--- config.mk ---
export PLATFORM = asap7
export DESIGN_NAME = sample_frame_collector
export DESIGN_NICKNAME = d
export VERILOG_FILES = /design/src/rtl/sample_frame_collector.sv
export SDC_FILE = /design/constraint.sdc
export NUM_CORES = 1
export LEC_CHECK = 0
export ABC_CLOCK_PERIOD_IN_PS = 210
export BUFFER_PORTS_ARGS = -buffer_cell BUFx2_ASAP7_75t_R
export CAP_MARGIN = 0
export CORE_UTILIZATION = 25
export CORNER = BC
export CTS_BUF_LIST = BUFx4_ASAP7_75t_R BUFx8_ASAP7_75t_R
export DETAILED_ROUTE_END_ITERATION = 6
export GPL_TIMING_DRIVEN = 1
export PLACE_DENSITY = 0.4
export SYNTH_ARGS = -nofsm -noshare
export SYNTH_HDL_FRONTEND = slang
export SYNTH_SLANG_ARGS = --single-unit
--- constraint.sdc ---
# times in ps, capacitances in fF
create_clock -name clk -period 210 [get_ports clk]
set_input_delay 42 -clock clk [delete_from_list [all_inputs] [get_ports clk]]
set_output_delay 42 -clock clk [all_outputs]
set_load 0.5 [all_outputs]
--- src/rtl/sample_frame_collector.sv ---
// sample_frame_collector
// Packs DEPTH serial WIDTH-bit samples into one parallel frame for the
// downstream frame FIFO. A fill buffer and an output register form a
// double buffer, so a finished frame can wait for the consumer while the
// next frame is being collected. up_last closes a short frame early, and
// the unused upper slots of that frame are zero-padded.
module sample_frame_collector #(
  parameter int WIDTH = 8,
  parameter int DEPTH = 4
) (
  input  logic                             clk,
  input  logic                             arstn,
  input  logic                             up_valid,
  output logic                             up_ready,
  input  logic [WIDTH-1:0]                 up_data,
  input  logic                             up_last,
  output logic                             down_valid,
  input  logic                             down_ready,
  output logic [DEPTH-1:0][WIDTH-1:0]      down_data,
  output logic [$clog2(DEPTH+1)-1:0]       down_count
);

  localparam int IDX_W = (DEPTH > 1) ? $clog2(DEPTH) : 1;
  localparam int CNT_W = $clog2(DEPTH + 1);

  logic [IDX_W-1:0]            fill_idx;
  logic [DEPTH-1:0][WIDTH-1:0] fill_buf;
  logic                        fill_done;
  logic [CNT_W-1:0]            fill_cnt;
  logic [DEPTH-1:0][WIDTH-1:0] out_buf;
  logic [CNT_W-1:0]            out_cnt;
  logic                        out_valid;

  logic                        accept;
  logic                        complete;
  logic                        slot_free;
  logic [CNT_W-1:0]            frame_cnt;
  logic [DEPTH-1:0][WIDTH-1:0] frame_c;

  assign up_ready   = ~fill_done;
  assign down_valid = out_valid;
  assign down_data  = out_buf;
  assign down_count = out_cnt;

  assign accept    = up_valid & up_ready;
  assign complete  = accept & ((fill_idx == IDX_W'(DEPTH - 1)) | up_last);
  assign slot_free = ~out_valid | down_ready;
  assign frame_cnt = CNT_W'(fill_idx) + CNT_W'(1);

  // Closing frame: earlier slots from fill_buf, the current sample in its
  // slot, and zeros above it so stale samples never leak into a short frame.
  always_comb begin
    frame_c = '0;
    for (int i = 0; i < DEPTH; i++) begin
      if (i < int'(fill_idx)) begin
        frame_c[i] = fill_buf[i];
      end else if (i == int'(fill_idx)) begin
        frame_c[i] = up_data;
      end else begin
        frame_c[i] = '0;
      end
    end
  end

  // Fill side: write accepted samples, close frames, stall a finished frame
  // in fill_buf when the output register is still occupied.
  always_ff @(posedge clk or negedge arstn) begin
    if (!arstn) begin
      fill_idx  <= '0;
      fill_buf  <= '0;
      fill_done <= 1'b0;
      fill_cnt  <= '0;
    end else begin
      if (complete) begin
        fill_idx <= '0;
        if (!slot_free) begin
          fill_buf  <= frame_c;
          fill_cnt  <= frame_cnt;
          fill_done <= 1'b1;
        end
      end else if (accept) begin
        fill_buf[fill_idx] <= up_data;
        fill_idx           <= fill_idx + IDX_W'(1);
      end
      // A stalled frame leaves fill_buf as soon as the output slot frees up;
      // no sample can be accepted in the same cycle since up_ready is low.
      if (fill_done && slot_free) begin
        fill_done <= 1'b0;
      end
    end
  end

  // Output side: load a frame directly from the fill path or from the
  // stalled fill_buf, otherwise drop valid once the consumer takes the frame.
  always_ff @(posedge clk or negedge arstn) begin
    if (!arstn) begin
      out_buf   <= '0;
      out_cnt   <= '0;
      out_valid <= 1'b0;
    end else begin
      if (fill_done && slot_free) begin
        out_buf   <= fill_buf;
        out_cnt   <= fill_cnt;
        out_valid <= 1'b1;
      end else if (complete && slot_free) begin
        out_buf   <= frame_c;
        out_cnt   <= frame_cnt;
        out_valid <= 1'b1;
      end else if (out_valid && down_ready) begin
        out_valid <= 1'b0;
      end
    end
  end

endmodule

# [Word level (Yosys, flattened, before mapping)]
# Cells that the tools add are included.
# W data, S select, Z words.
[classes] n_bitwise=7 n_mul=0 order_cmp=5 n_addsub=2 n_reduce_logical=12 shift=0 n_div=0 n_mux=25 n_eq_ne=6
[ops] op="$mux W32" count=5
[ops] op="$mux W8" count=8
[ops] op="$bwmux W32" count=1
[ops] op="$demux W8 S2" count=1
[ops] op="$mux W1" count=6
[ops] op="$mux W3" count=2
[ops] op="$reduce_and A2 Y1" count=3
[ops] op="$reduce_bool A2 Y1" count=3
[ops] op="$eq A2 B2 Y1 const A" count=2
[ops] op="$logic_and A1 B1 Y1" count=4
[ops] op="$lt A1 B2 Y1 const A" count=2
[ops] op="$mux W2" count=2
[ops] op="$add A2 B1 Y3 const B" count=1
[ops] op="$lt A2 B3 Y1 const B" count=1
[ops] op="$not A1 Y1" count=3
[ops] op="$reduce_bool A3 Y1" count=1
[ops] op="$add A2 B1 Y2 const B" count=1
[ops] op="$and A1 B1 Y1" count=2
[ops] op="$eq A1 B2 Y1 const A" count=1
[ops] op="$eq A2 B2 Y1 const B" count=1
[ops] op="$ge A2 B1 Y1 const B" count=1
[ops] op="$logic_not A2 Y1" count=1
[ops] op="$lt A2 B2 Y1 const A" count=1
[ops] op="$ne A2 B1 Y1 const B" count=1
[ops] op="2 further kinds" count=3
[totals] ramBits=0 inputBits=13 romBits=0 memories=0 register_bits=74 wordCells=70 latchBits=0 output_inout_bits=37

# [Depth between registers and ports, before layout]
# Gate-level depths: netlist of the first run.
[depth] ltp_word=7 depth_mapped=8 ltp_nobuf=5

# [Worst setup path after synthesis of the first run]
# No wires, ideal clock.
[synth_path] path_kind="register to register" start="register fill_done" end="register out_buf, in the netlist down_data[13]" setup_time_ps=14.7 setup_slack_ps=21.6 n_path_buf=2 period_less_slack_ps=188.4 t_required_ps=195.3 arrival_time_ps=173.7 stages_incl_launch_ff=8 cell_sequence="DFFASRHQNx1 > AND2x2 > OAI21x1 > AO21x1 > BUFx3 > BUFx4f > NAND2x1 > OA21x2"
[synth_via] elab_chain_len=5 word_cells_on_any_way=7 classes_between="mux: 1; bitwise: 3; reduce/logical: 3"
[synth_rtl] item="from (decl)" line_no="28" text="logic fill_done;"
[synth_rtl] item="from (signal assigned)" line_no="71" text="fill_done <= 1'b0;"
[synth_rtl] item="from (signal assigned)" line_no="79" text="fill_done <= 1'b1;"
[synth_rtl] item="from (signal assigned)" line_no="88" text="fill_done <= 1'b0;"
[synth_rtl] item="$not A1 Y1" line_no="40" text="assign up_ready = ~fill_done;"
[synth_rtl] item="$and A1 B1 Y1" line_no="45" text="assign accept = up_valid & up_ready;"
[synth_rtl] item="$and A1 B1 Y1" line_no="46" text="assign complete = accept & ((fill_idx == IDX_W'(DEPTH - 1)) | up_last);"
[synth_rtl] item="$logic_and A1 B1 Y1" line_no="105" text="end else if (complete && slot_free) begin"
[synth_rtl] item="$reduce_bool A2 Y1 (no source line)"
[synth_rtl] item="to (signal assigned)" line_no="102" text="out_buf <= fill_buf;"
[synth_rtl] item="to (signal assigned)" line_no="106" text="out_buf <= frame_c;"
[synth_rtl] item="to (decl)" line_no="30" text="logic [DEPTH-1:0][WIDTH-1:0] out_buf;"
# Parallel ways exist; a longest one is shown, timed or not.
# A chain may end at the register's enable or synchronous reset.

# [Worst setup path after layout of the first run]
[layout_path] start="register fill_idx[0]" end="register out_buf, in the netlist down_data[14]"
[layout_via] elab_chain_len=5 word_cells_on_any_way=11 classes_between="order compare: 1; eq/ne: 2; mux: 4; bitwise: 2; reduce/logical: 2"
[layout_rtl] item="from (decl)" line_no="26" text="logic [IDX_W-1:0] fill_idx;"
[layout_rtl] item="from (signal assigned)" line_no="83" text="fill_idx <= fill_idx + IDX_W'(1);"
[layout_rtl] item="$eq A2 B2 Y1, on equally long branches" line_no="57, 46"
[layout_rtl] item="$mux W8 or $or A1 B1 Y1 (tied branches)" line_no="57, 46"
[layout_rtl] item="$mux W8 or $and A1 B1 Y1 (tied branches)" line_no="55, 46"
[layout_rtl] item="$mux W32 or $logic_and A1 B1 Y1 (tied branches)" line_no="105"
[layout_rtl] item="$mux W32 or $reduce_bool A2 Y1 (tied branches)"
# Parallel ways exist; a longest one is shown, timed or not. The select of a mux whose other input is x is not followed.

==> results of run 1 <==
## worst min-delay path by stage
stage / to / cells after the start
2_1_floorplan: down_count[0]$_DFFE_PN0P_ / 0
6_report: down_data[13]$_DFFE_PN0P_ / 2
4_1_cts: down_data[13]$_DFFE_PN0P_ / 2
3_3_place_gp: down_data[30]$_DFFE_PN0P_ / 1
5_1_grt: down_data[13]$_DFFE_PN0P_ / 2
3_5_place_dp: down_count[0]$_DFFE_PN0P_ / 1
## worst reg2reg max path, delay by kind of cell (launching register included)
family	cells	stage delay (ps)
buffers and inverters	2	35
AND/OR/NAND/NOR	1	33
flip-flops	1	51
AO/OA/AOI/OAI	3	63
## Yosys cell counts
master	count
AND2x2	19
NAND2x1	17
BUFx6f	1
DFFASRHQNx1	74
NOR2x1	26
OA21x2	27
AOI21x1	12
OAI21x1	1
OA211x2	12
INVx1	61
TIEHIx1	1
AO221x1	13
BUFx3	7
AO21x1	35
AO32x1	23
OR2x2	3
AND3x1	2
BUFx2	14
BUFx4f	2
OR3x1	10
NOR2x2	1
## metrics by stage
step / hold slack [ps] / cells / power [mW] / area, µm² / utilization
2_1_floorplan: 25.10 / 434 / 1.200 / 56.16 / -
3_3_place_gp: 39.29 / 582 / 1.374 / 62.59 / 0.3011
3_5_place_dp: 39.74 / 582 / 1.376 / 62.59 / 0.3011
4_1_cts: 7.480 / 596 / 1.716 / 64.14 / 0.3086
5_1_grt: 7.251 / 596 / 1.769 / 64.14 / 0.3086
6_report: 8.745 / 596 / 1.695 / 64.14 / 0.3086
## sequential cells by signal, indices dropped and copies added (netlist names)
| name | flops |
|---|---|
| down_count | 3 |
| down_valid | 1 |
| fill_idx | 2 |
| fill_done | 1 |
| down_data | 32 |
| fill_buf | 32 |
| fill_cnt | 3 |
## metal layers
metal | up-vias | part of all wire
M5 | 0 | 0.030
M7 | - | 0
M6 | 0 | 0
M3 | 126 | 0.47
M4 | 36 | 0.054
M1 | 1396 | -
M2 | 2214 | 0.45
## cell families after synthesis
logic type / after synthesis / share of synthesized area
buf+inv: 85 / 0.08836
simple gates: 78 / 0.1299
compound gates: 123 / 0.2513
flops: 74 / 0.5296
other cells: 1 / 0.0008258
## power groups by stage
stage | sequential, mW | combinational [mW] | clock, mW
after floorplan | 0.762 | 0.437 | 0
after global placement | 0.772 | 0.602 | 0
after detailed placement | 0.772 | 0.604 | 0
after CTS | 0.759 | 0.606 | 0.350
after global routing | 0.766 | 0.636 | 0.366
final | 0.758 | 0.597 | 0.340
## layout make-up
cell class                 instances  area, µm²  area share
inverter                          61      2.668     0.04160
timing repair buffer              67      5.424     0.08456
tap                              106      3.091     0.04819
sequential                        74      28.05      0.4374
clock buffer                      13      1.473     0.02296
multi-input combinational        201      20.19      0.3148
tie                               74      3.237     0.05047
==> key figures, run 1 <==
Clocking
  • Max H-tree Level: 3
  • TritonCTS Buffers: 9
  • Root buffer cell: BUFx4
  • # hold bufs at CTS: 1
  • Max Buffers Root-to-Sink: 2
  • Clk slew on worst S/H paths: 16 ps
  • CTS tree: done
  • Clock sinks: 74
  • Worst-Skew Late Latency: 47 ps
  • Resize count post-CTS: 0
  • Setup bufs post-CTS: 0

Drt
  • Post-Route WL: about 1200 µm
  • Wire length on M3: a little under 600 µm
  • Post-DRT Antenna Nets: 0
  • WL M4: 67 µm
  • Drt wl/cell: 2.072 µm
  • Vias per cell: 6.329
  • WL M2: 550 µm
  • Drt pass-1 iters: 4
  • Iteration-0 DRC Markers: 104
  • DRC Markers: 0
  • Vias: 3772

Placed design
  • Worst slack, placed: 14.59 ps
  • RD Place Congestion: approximately 0.53
  • HPWL after DPL: around 860 µm
  • # port buffers: 49

Power and ir drop
  • Net Switching: between 500 and 600 µW
  • Power density of the placed cells: 26430 nW/µm²
  • Clock power frac: 0.200
  • Pint: 1.156 mW
  • Net Sw Frac: 0.3180
  • Leak: approximately 28 nW
  • Logic pwr share: 0.352
  • Sequential group share of total power: 0.447
  • Worst IR Drop VDD: ~4.7 mV

Die
  • Core area: 207.9 µm²
  • Die X: 16.56 µm
  • DIE HEIGHT: 16.56 µm
  • Full die area: approximately 270 µm²
  • Starting Density: 0.2548
  • # IOs: 50
  • Core Rows: 53

Worst setup path
  • Crit path cell chain: BUFx3, INVx1, AND2x2, AO21x1, AO221x1, OA21x2
  • CP required: about 240 ps
  • Startpoint Class: flop
  • Crit path to: down_data[14]$_DFFE_PN0P_
  • Cell depth of the worst flop-to-flop path: 6
  • R2R Path Start: fill_idx[0]$_DFFE_PN0P_
  • Worst-path fanout max: 19
  • Crit path from: fill_idx[0]$_DFFE_PN0P_
  • Critical path arrival: 228 ps
  • CP peak stage delay: 51 ps
  • Critical Path End Type: flop
  • Crit path buffers/inverters: 2
  • Critical path class: flop to flop
  • Crit-path slowest cell: DFFASRHQNx1
  • R2R setup slack: 16 ps
  • Crit path depth: 6
  • Reg2reg end: down_data[14]$_DFFE_PN0P_
  • Worst path top cell family by delay: compound AO/OA/AOI/OAI gates

Synthesis
  • Yosys reg bits: 74
  • Cell variety after synth: 21
  • Post-Syn Area: 52.97 µm²
  • Post-synthesis sequential area ratio: 0.5296
  • Synth area leaders: DFFASRHQNx1 53%, AO21x1 5.8%, OA21x2 5.2%
  • Post-synth top area cell: DFFASRHQNx1
  • Average cell area after synthesis: 0.1467 µm²
  • YS warnings: 1
  • Gate Count Post-Synth: 361
  • Top cell type's share of synthesized area: 0.5296

Final layout
  • Net count, final: ~500
  • Share of layout cells above drive strength 1: 0.2898
  • N_diodes: 0
  • Commonest cells after routing, fill and taps aside: 74 x DFFASRHQNx1, 74 x TIEHIx1, 61 x INVx1
  • P&R area growth vs syn: 21.08%
  • Fill count: between 1000 and 1500

Outcome
  • Status: finished clean

STA
  • Max Slew Vio Count: 0
  • Clock Skews: 2.782 ps
  • Max Fclk: 5144 MHz
  • Setup violators final: 0
  • Setup ws final: 15.61 ps
  • Setup_tns: 0 ps
  • Post-layout min period: 194.4 ps
  • Final period util: 0.9257
  • RSZ-0062 raised after global routing: no
  • Final Hold Violating Endpoints: 0
  • Worst slew pin tran: between 80 and 90 ps
  • Max-slew headroom: 0.7308

GRT
  • First-pass GRT wire length: 1926 µm
  • M2 Use GR: 0.1371
  • GR peak layer: M2
  • Largest net degree at the start of global routing: 34
  • Grt M3 use: 0.1034
  • Tot GR Track Use: 0.05610
  • Vias in the first global route: approximately 3500
  • Grt total ovfl: 0
  • M4 Usage GRT: 0.01562

Flow run
  • Maxcap violations: 0

Worst hold path
  • Hold Path Class: primary input to asynchronous set/reset pin
No activity file was read; power rests on OpenSTA's default activity.
==> inputs of run 2 (changes only) <==
--- a/config.mk
+++ b/config.mk
@@ -8,12 +8,12 @@
 export ABC_CLOCK_PERIOD_IN_PS = 210
 export BUFFER_PORTS_ARGS = -buffer_cell BUFx2_ASAP7_75t_R
 export CAP_MARGIN = 0
-export CORE_UTILIZATION = 25
+export CORE_UTILIZATION = 60
 export CORNER = BC
 export CTS_BUF_LIST = BUFx4_ASAP7_75t_R BUFx8_ASAP7_75t_R
 export DETAILED_ROUTE_END_ITERATION = 6
 export GPL_TIMING_DRIVEN = 1
-export PLACE_DENSITY = 0.4
+export PLACE_DENSITY = 0.8
 export SYNTH_ARGS = -nofsm -noshare
 export SYNTH_HDL_FRONTEND = slang
 export SYNTH_SLANG_ARGS = --single-unit
==> run 2 against run 1 <==
Net effect: worst setup slack got worse by 5.1 ps; highest routed layer unchanged; total power rose by 0.31%; cell count fell by 6.2%; critical path type unchanged; largest cell class unchanged; first-iteration DRC count rose by 62%; clock skew fell by 0.16 ps.
==> key figures, run 2 (same netlist as run 1, synthesis figures left out) <==
STA
  • Final period util: 0.9501
  • Setup ws final: 10.48 ps
  • RSZ-0062 raised after global routing: no
  • Hold WS: 7.277 ps
  • Post-layout min period: 199.5 ps
  • Setup_tns: 0 ps
  • Worst slew pin tran: 100.2 ps
  • Setup violators final: 0
  • Max Slew Vio Count: 0
  • Max Fclk: 5012 MHz
  • Clock Skews: 2.621 ps
  • Max-slew headroom: 0.6870
  • Final Hold Violating Endpoints: 0

Worst setup path
  • Reg2reg end: down_data[6]$_DFFE_PN0P_
  • R2R setup slack: 10 ps
  • Worst-path fanout max: 15
  • Cell depth of the worst flop-to-flop path: 6
  • Critical path arrival: 233 ps
  • R2R Path Start: down_valid$_DFFE_PN0P_
  • CP required: around 240 ps
  • Startpoint Class: flop
  • Critical Path End Type: flop
  • Critical path class: flop to flop

GRT
  • Tot GR Track Use: 0.1036
  • Grt total ovfl: 0
  • Largest net degree at the start of global routing: 27
  • Vias in the first global route: approximately 3500
  • First-pass GRT wire length: roughly 1700 µm

Die
  • Die X: 11.40 µm
  • Core Rows: 34
  • # IOs: 50
  • Full die area: 129.8 µm²
  • Core area: 85.76 µm²
  • Starting Density: 0.6176
  • DIE HEIGHT: roughly 11 µm

Flow run
  • Maxcap violations: 0

Power and ir drop
  • Worst IR Drop VDD: 7.216 mV
  • Net Switching: between 500 and 600 µW
  • Clock power frac: 0.202
  • Total power: between 1.5 and 2 mW
  • Sequential group share of total power: 0.448
  • Net Sw Frac: 0.3279
  • Pint: 1.143 mW
  • Leak: approximately 28 nW
  • Logic pwr share: 0.350
  • Power density of the placed cells: around 27000 nW/µm²

Clocking
  • Root buffer cell: BUFx4
  • Max H-tree Level: 3
  • TritonCTS Buffers: 9
  • Max Buffers Root-to-Sink: 2
  • CTS tree: done
  • Clk slew on worst S/H paths: 17 ps
  • Worst-Skew Late Latency: roughly 46 ps
  • Clock sinks: between 70 and 80
  • Setup bufs post-CTS: 0

Final layout
  • Post-route insts no fill: 559
  • Commonest cells after routing, fill and taps aside: 74 x DFFASRHQNx1, 74 x TIEHIx1, 61 x INVx1
  • Share of layout cells above drive strength 1: 0.2933
  • N_diodes: 0
  • P&R area growth vs syn: 19.16%
  • Net count, final: approximately 500

Placed design
  • Cells after DPL: 543
  • HPWL after DPL: 751.2 µm
  • RD Place Congestion: 0.5666
  • # port buffers: between 40 and 50
  • Worst slack, placed: 0.01857 ps

Drt
  • Wire length on M3: 536 µm
  • Iteration-0 DRC Markers: roughly 170
  • Vias per cell: 6.873
  • WL M2: around 330 µm
  • WL M4: around 140 µm
  • DRC Markers: 0
  • Drt pass-1 iters: 5
  • Post-Route WL: 1052 µm
  • Post-DRT Antenna Nets: 0
  • Vias: 3842
  • Drt wl/cell: 1.882 µm

Worst hold path
  • Hold Path Class: primary input to asynchronous set/reset pin

Outcome
  • Status: finished clean
## run 2: power by group through the flow
stage / logic [mW] / clock network (mW) / registers, mW
floorplan: 0.437 / 0 / 0.762
global placement: 0.585 / 0 / 0.771
detailed placement: 0.593 / 0 / 0.774
CTS: 0.596 / 0.344 / 0.762
global route: 0.628 / 0.358 / 0.769
finish: 0.595 / 0.344 / 0.761
## run 2: final cells by class
cell class | count | area [µm²]
clock buffer | 11 | 1.268
clock inverter | 5 | 0.3353
fill | 429 | 22.64
inverter | 61 | 2.668
multi-input combinational | 201 | 20.25
sequential | 74 | 28.05
tap | 68 | 1.983
tie | 74 | 3.237
timing repair buffer | 65 | 5.322
## run 2: per-stage QoR
step / cell area (µm²) / util
floorplan: 56.16 / -
global placement: 61.45 / 0.7166
detailed placement: 61.45 / 0.7166
CTS: 63.06 / 0.7353
global route: 63.12 / 0.7360
finish: 63.12 / 0.7360
## run 2: worst max path at each step
stage,end,cells after the start,start
floorplan,down_data[13]$_DFFE_PN0P_,7,fill_done$_DFFE_PN0P_
global placement,down_data[1]$_DFFE_PN0P_,7,down_ready
detailed placement,down_data[6]$_DFFE_PN0P_,7,down_ready
CTS,down_data[6]$_DFFE_PN0P_,6,down_valid$_DFFE_PN0P_
global route,down_data[6]$_DFFE_PN0P_,6,down_valid$_DFFE_PN0P_
finish,down_data[6]$_DFFE_PN0P_,6,down_valid$_DFFE_PN0P_
## run 2: worst max-delay path, stage by stage, from the launching register on
cell and delay, ps:
DFFASRHQNx1 52, NOR2x2 21, BUFx3 26, OA21x2 34
AND2x2 22, OR3x1 12, OA21x2 15
## run 2: routing by layer
metal | vias to the layer above | part of all wire | GRT usage
M1 | 1395 | - | -
M2 | 2061 | 0.31 | 0.2360
M3 | 326 | 0.51 | 0.2078
M4 | 60 | 0.13 | 0.02938
M5 | 0 | 0.045 | 0.03709
M6 | 0 | 0 | 0
M7 | - | 0 | 0
## run 2: repair_timing
action / 4_1_cts / 5_1_grt
hold buffers: 0 / 0
endpoints found under the setup margin: 0 / 6
gates resized for setup: 0 / 1
==> inputs of run 3 (changes only) <==
--- a/config.mk
+++ b/config.mk
@@ -14,6 +14,7 @@
 export DETAILED_ROUTE_END_ITERATION = 6
 export GPL_TIMING_DRIVEN = 1
 export PLACE_DENSITY = 0.8
+export REMOVE_ABC_BUFFERS = 1
 export SYNTH_ARGS = -nofsm -noshare
 export SYNTH_HDL_FRONTEND = slang
 export SYNTH_SLANG_ARGS = --single-unit
==> run 3 against run 2 <==
Net effect: register-to-register slack hardly changed; core utilization fell by 0.27 points; routed wire length fell by 2.5%; cell count is 0.36% lower; non-clock buffer count is 2 lower; global-route usage shrank 0.089 points; flip-flop and latch count stayed put; first-iteration DRC count up 6.5%; cell area fell by 0.37%; largest power group unchanged.
==> key figures, run 3 (same netlist as run 1, synthesis figures left out) <==
Worst setup path
  • Worst path top cell family by delay: compound AO/OA/AOI/OAI gates
  • Critical path class: flop to flop
  • Crit path buffers/inverters: 1
  • CP peak stage delay: about 63 ps
  • Crit path cell chain: NOR2x2, OAI21x1, AOI21x1, BUFx6f, OA211x2, AOI21x1
  • Startpoint Class: flop
  • Worst-path fanout max: 30
  • Critical Path End Type: flop
  • CP required: approximately 240 ps
  • Crit-path slowest cell: DFFASRHQNx1
  • Critical path arrival: 232 ps
  • Cell mode on critical path: AOI21x1

Drt
  • DRC Markers: 0
  • Post-Route WL: 1026 µm
  • Wire length on M3: 512 µm
  • Drt pass-1 iters: 4
  • Post-DRT Antenna Nets: 0
  • Iteration-0 DRC Markers: around 180
  • Drt wl/cell: 1.842 µm
  • WL M2: 330 µm
  • WL M4: approximately 140 µm
  • Vias per cell: 6.797
  • Vias: around 3800

STA
  • Setup violators final: 0
  • Final Hold Violating Endpoints: 0
  • Clock Skews: 2.548 ps
  • RSZ-0062 raised after global routing: no
  • Max-slew headroom: 0.7291
  • Worst slew pin tran: 86.67 ps
  • Post-layout min period: 199.5 ps
  • Final period util: 0.9501
  • Setup_tns: 0 ps
  • Max Fclk: 5012 MHz
  • Max Slew Vio Count: 0

Power and ir drop
  • Sequential group share of total power: 0.451
  • Net Switching: approximately 550 µW
  • Logic pwr share: 0.347
  • Leak: between 20 and 30 nW
  • Power density of the placed cells: ~27000 nW/µm²
  • Clock power frac: 0.202
  • Net Sw Frac: 0.3267
  • Worst IR Drop VDD: 8.353 mV
  • Pint: approximately 1.1 mW

Clocking
  • Setup bufs post-CTS: 0
  • Worst-Skew Late Latency: 46 ps
  • Root buffer cell: BUFx4
  • CTS tree: done
  • Max Buffers Root-to-Sink: 2
  • Clock sinks: 74
  • TritonCTS Buffers: 9
  • # hold bufs at CTS: 0
  • Resize count post-CTS: 0
  • Clk slew on worst S/H paths: approximately 18 ps
  • Max H-tree Level: 3

GRT
  • GR peak layer: M2
  • M2 Use GR: 0.2376
  • Vias in the first global route: ~3500
  • First-pass GRT wire length: 1663 µm
  • Grt M3 use: 0.2027
  • Tot GR Track Use: 0.1027
  • Largest net degree at the start of global routing: 34
  • M4 Usage GRT: 0.02874
  • Grt total ovfl: 0

Final layout
  • Fill count: ~450
  • P&R area growth vs syn: 18.72%
  • Net count, final: 497
  • N_diodes: 0
  • Area of the multi-input gates: 20.19 µm²
  • Final std cell area, no fill: 62.88 µm²
  • Commonest cells after routing, fill and taps aside: 74 x DFFASRHQNx1, 74 x TIEHIx1, 61 x INVx1
  • Share of layout cells above drive strength 1: 0.2883
  • Register area: about 28 µm²

Placed design
  • # port buffers: 49
  • Area of placed instances: slightly above 60 µm²
  • RD Place Congestion: about 0.55
  • HPWL after DPL: just over 700 µm

Die
  • DIE HEIGHT: approximately 11 µm
  • # IOs: 50
  • Full die area: 129.8 µm²
  • Core Rows: 34
  • Core area: 85.76 µm²
  • Starting Density: 0.6176
  • Die X: 11.40 µm

Outcome
  • Status: finished clean

Flow run
  • Maxcap violations: 0

Worst hold path
  • Hold Path Class: primary input to asynchronous set/reset pin
==> run 3: cell types whose count changed in the layout (fill, tap and decap cells not counted) <==
cell,before,now
NOR2x2,2,1
BUFx3,10,8
NOR2x1,25,26
==> run 3: routing by layer <==
metal / vias up / part of all wire
M7: - / 0
M5: 0 / 0.040
M4: 44 / 0.14
M2: 2013 / 0.32
M3: 338 / 0.50
M1: 1391 / -
M6: 0 / 0
==> run 3: area by class of cell <==
| type | instances | area share |
|---|---|---|
| inverters | 61 | 0.04243 |
| tie cells | 74 | 0.05147 |
| repair buffers | 63 | 0.08185 |
| clock inverters | 5 | 0.005333 |
| multi-input cells | 201 | 0.3211 |
| clock buffers | 11 | 0.02017 |
| well taps | 68 | 0.03153 |
| flip-flops and latches | 74 | 0.4461 |
==> run 3: worst paths after layout <==
path	from	to	slack [ps]	cells after the start
max	fill_idx[0]$_DFFE_PN0P_	down_data[25]$_DFFE_PN0P_	10	6
min	arstn	fill_buf[26]$_DFFE_PN0P_	5	1
max reg2reg	fill_idx[0]$_DFFE_PN0P_	down_data[25]$_DFFE_PN0P_	10	6
min reg2reg	down_data[30]$_DFFE_PN0P_	down_data[30]$_DFFE_PN0P_	40	1
max in group asynchronous	arstn	down_data[21]$_DFFE_PN0P_	139	2
min in group clk	down_ready	fill_done$_DFFE_PN0P_	13	3
==> run 3: power by group through the flow <==
stage / Sequential (mW) / Clock, mW / Combinational (mW)
final: 0.763 / 0.342 / 0.588
after global routing: 0.770 / 0.359 / 0.620
after CTS: 0.764 / 0.343 / 0.591
after detailed placement: 0.777 / 0 / 0.588
after global placement: 0.773 / 0 / 0.581
after floorplan: 0.768 / 0 / 0.408
==> run 3: per-stage QoR <==
stage	hold WS, ps	setup slack [ps]	util	power [mW]	cells
after global placement	39.03	18.75	0.7146	1.354	541
after floorplan	25.10	-70.53	-	1.176	410
final	4.995	10.47	0.7333	1.694	557
after CTS	6.003	12.98	0.7333	1.697	557
after global routing	4.587	5.053	0.7333	1.749	557
after detailed placement	39.48	16.23	0.7146	1.364	541
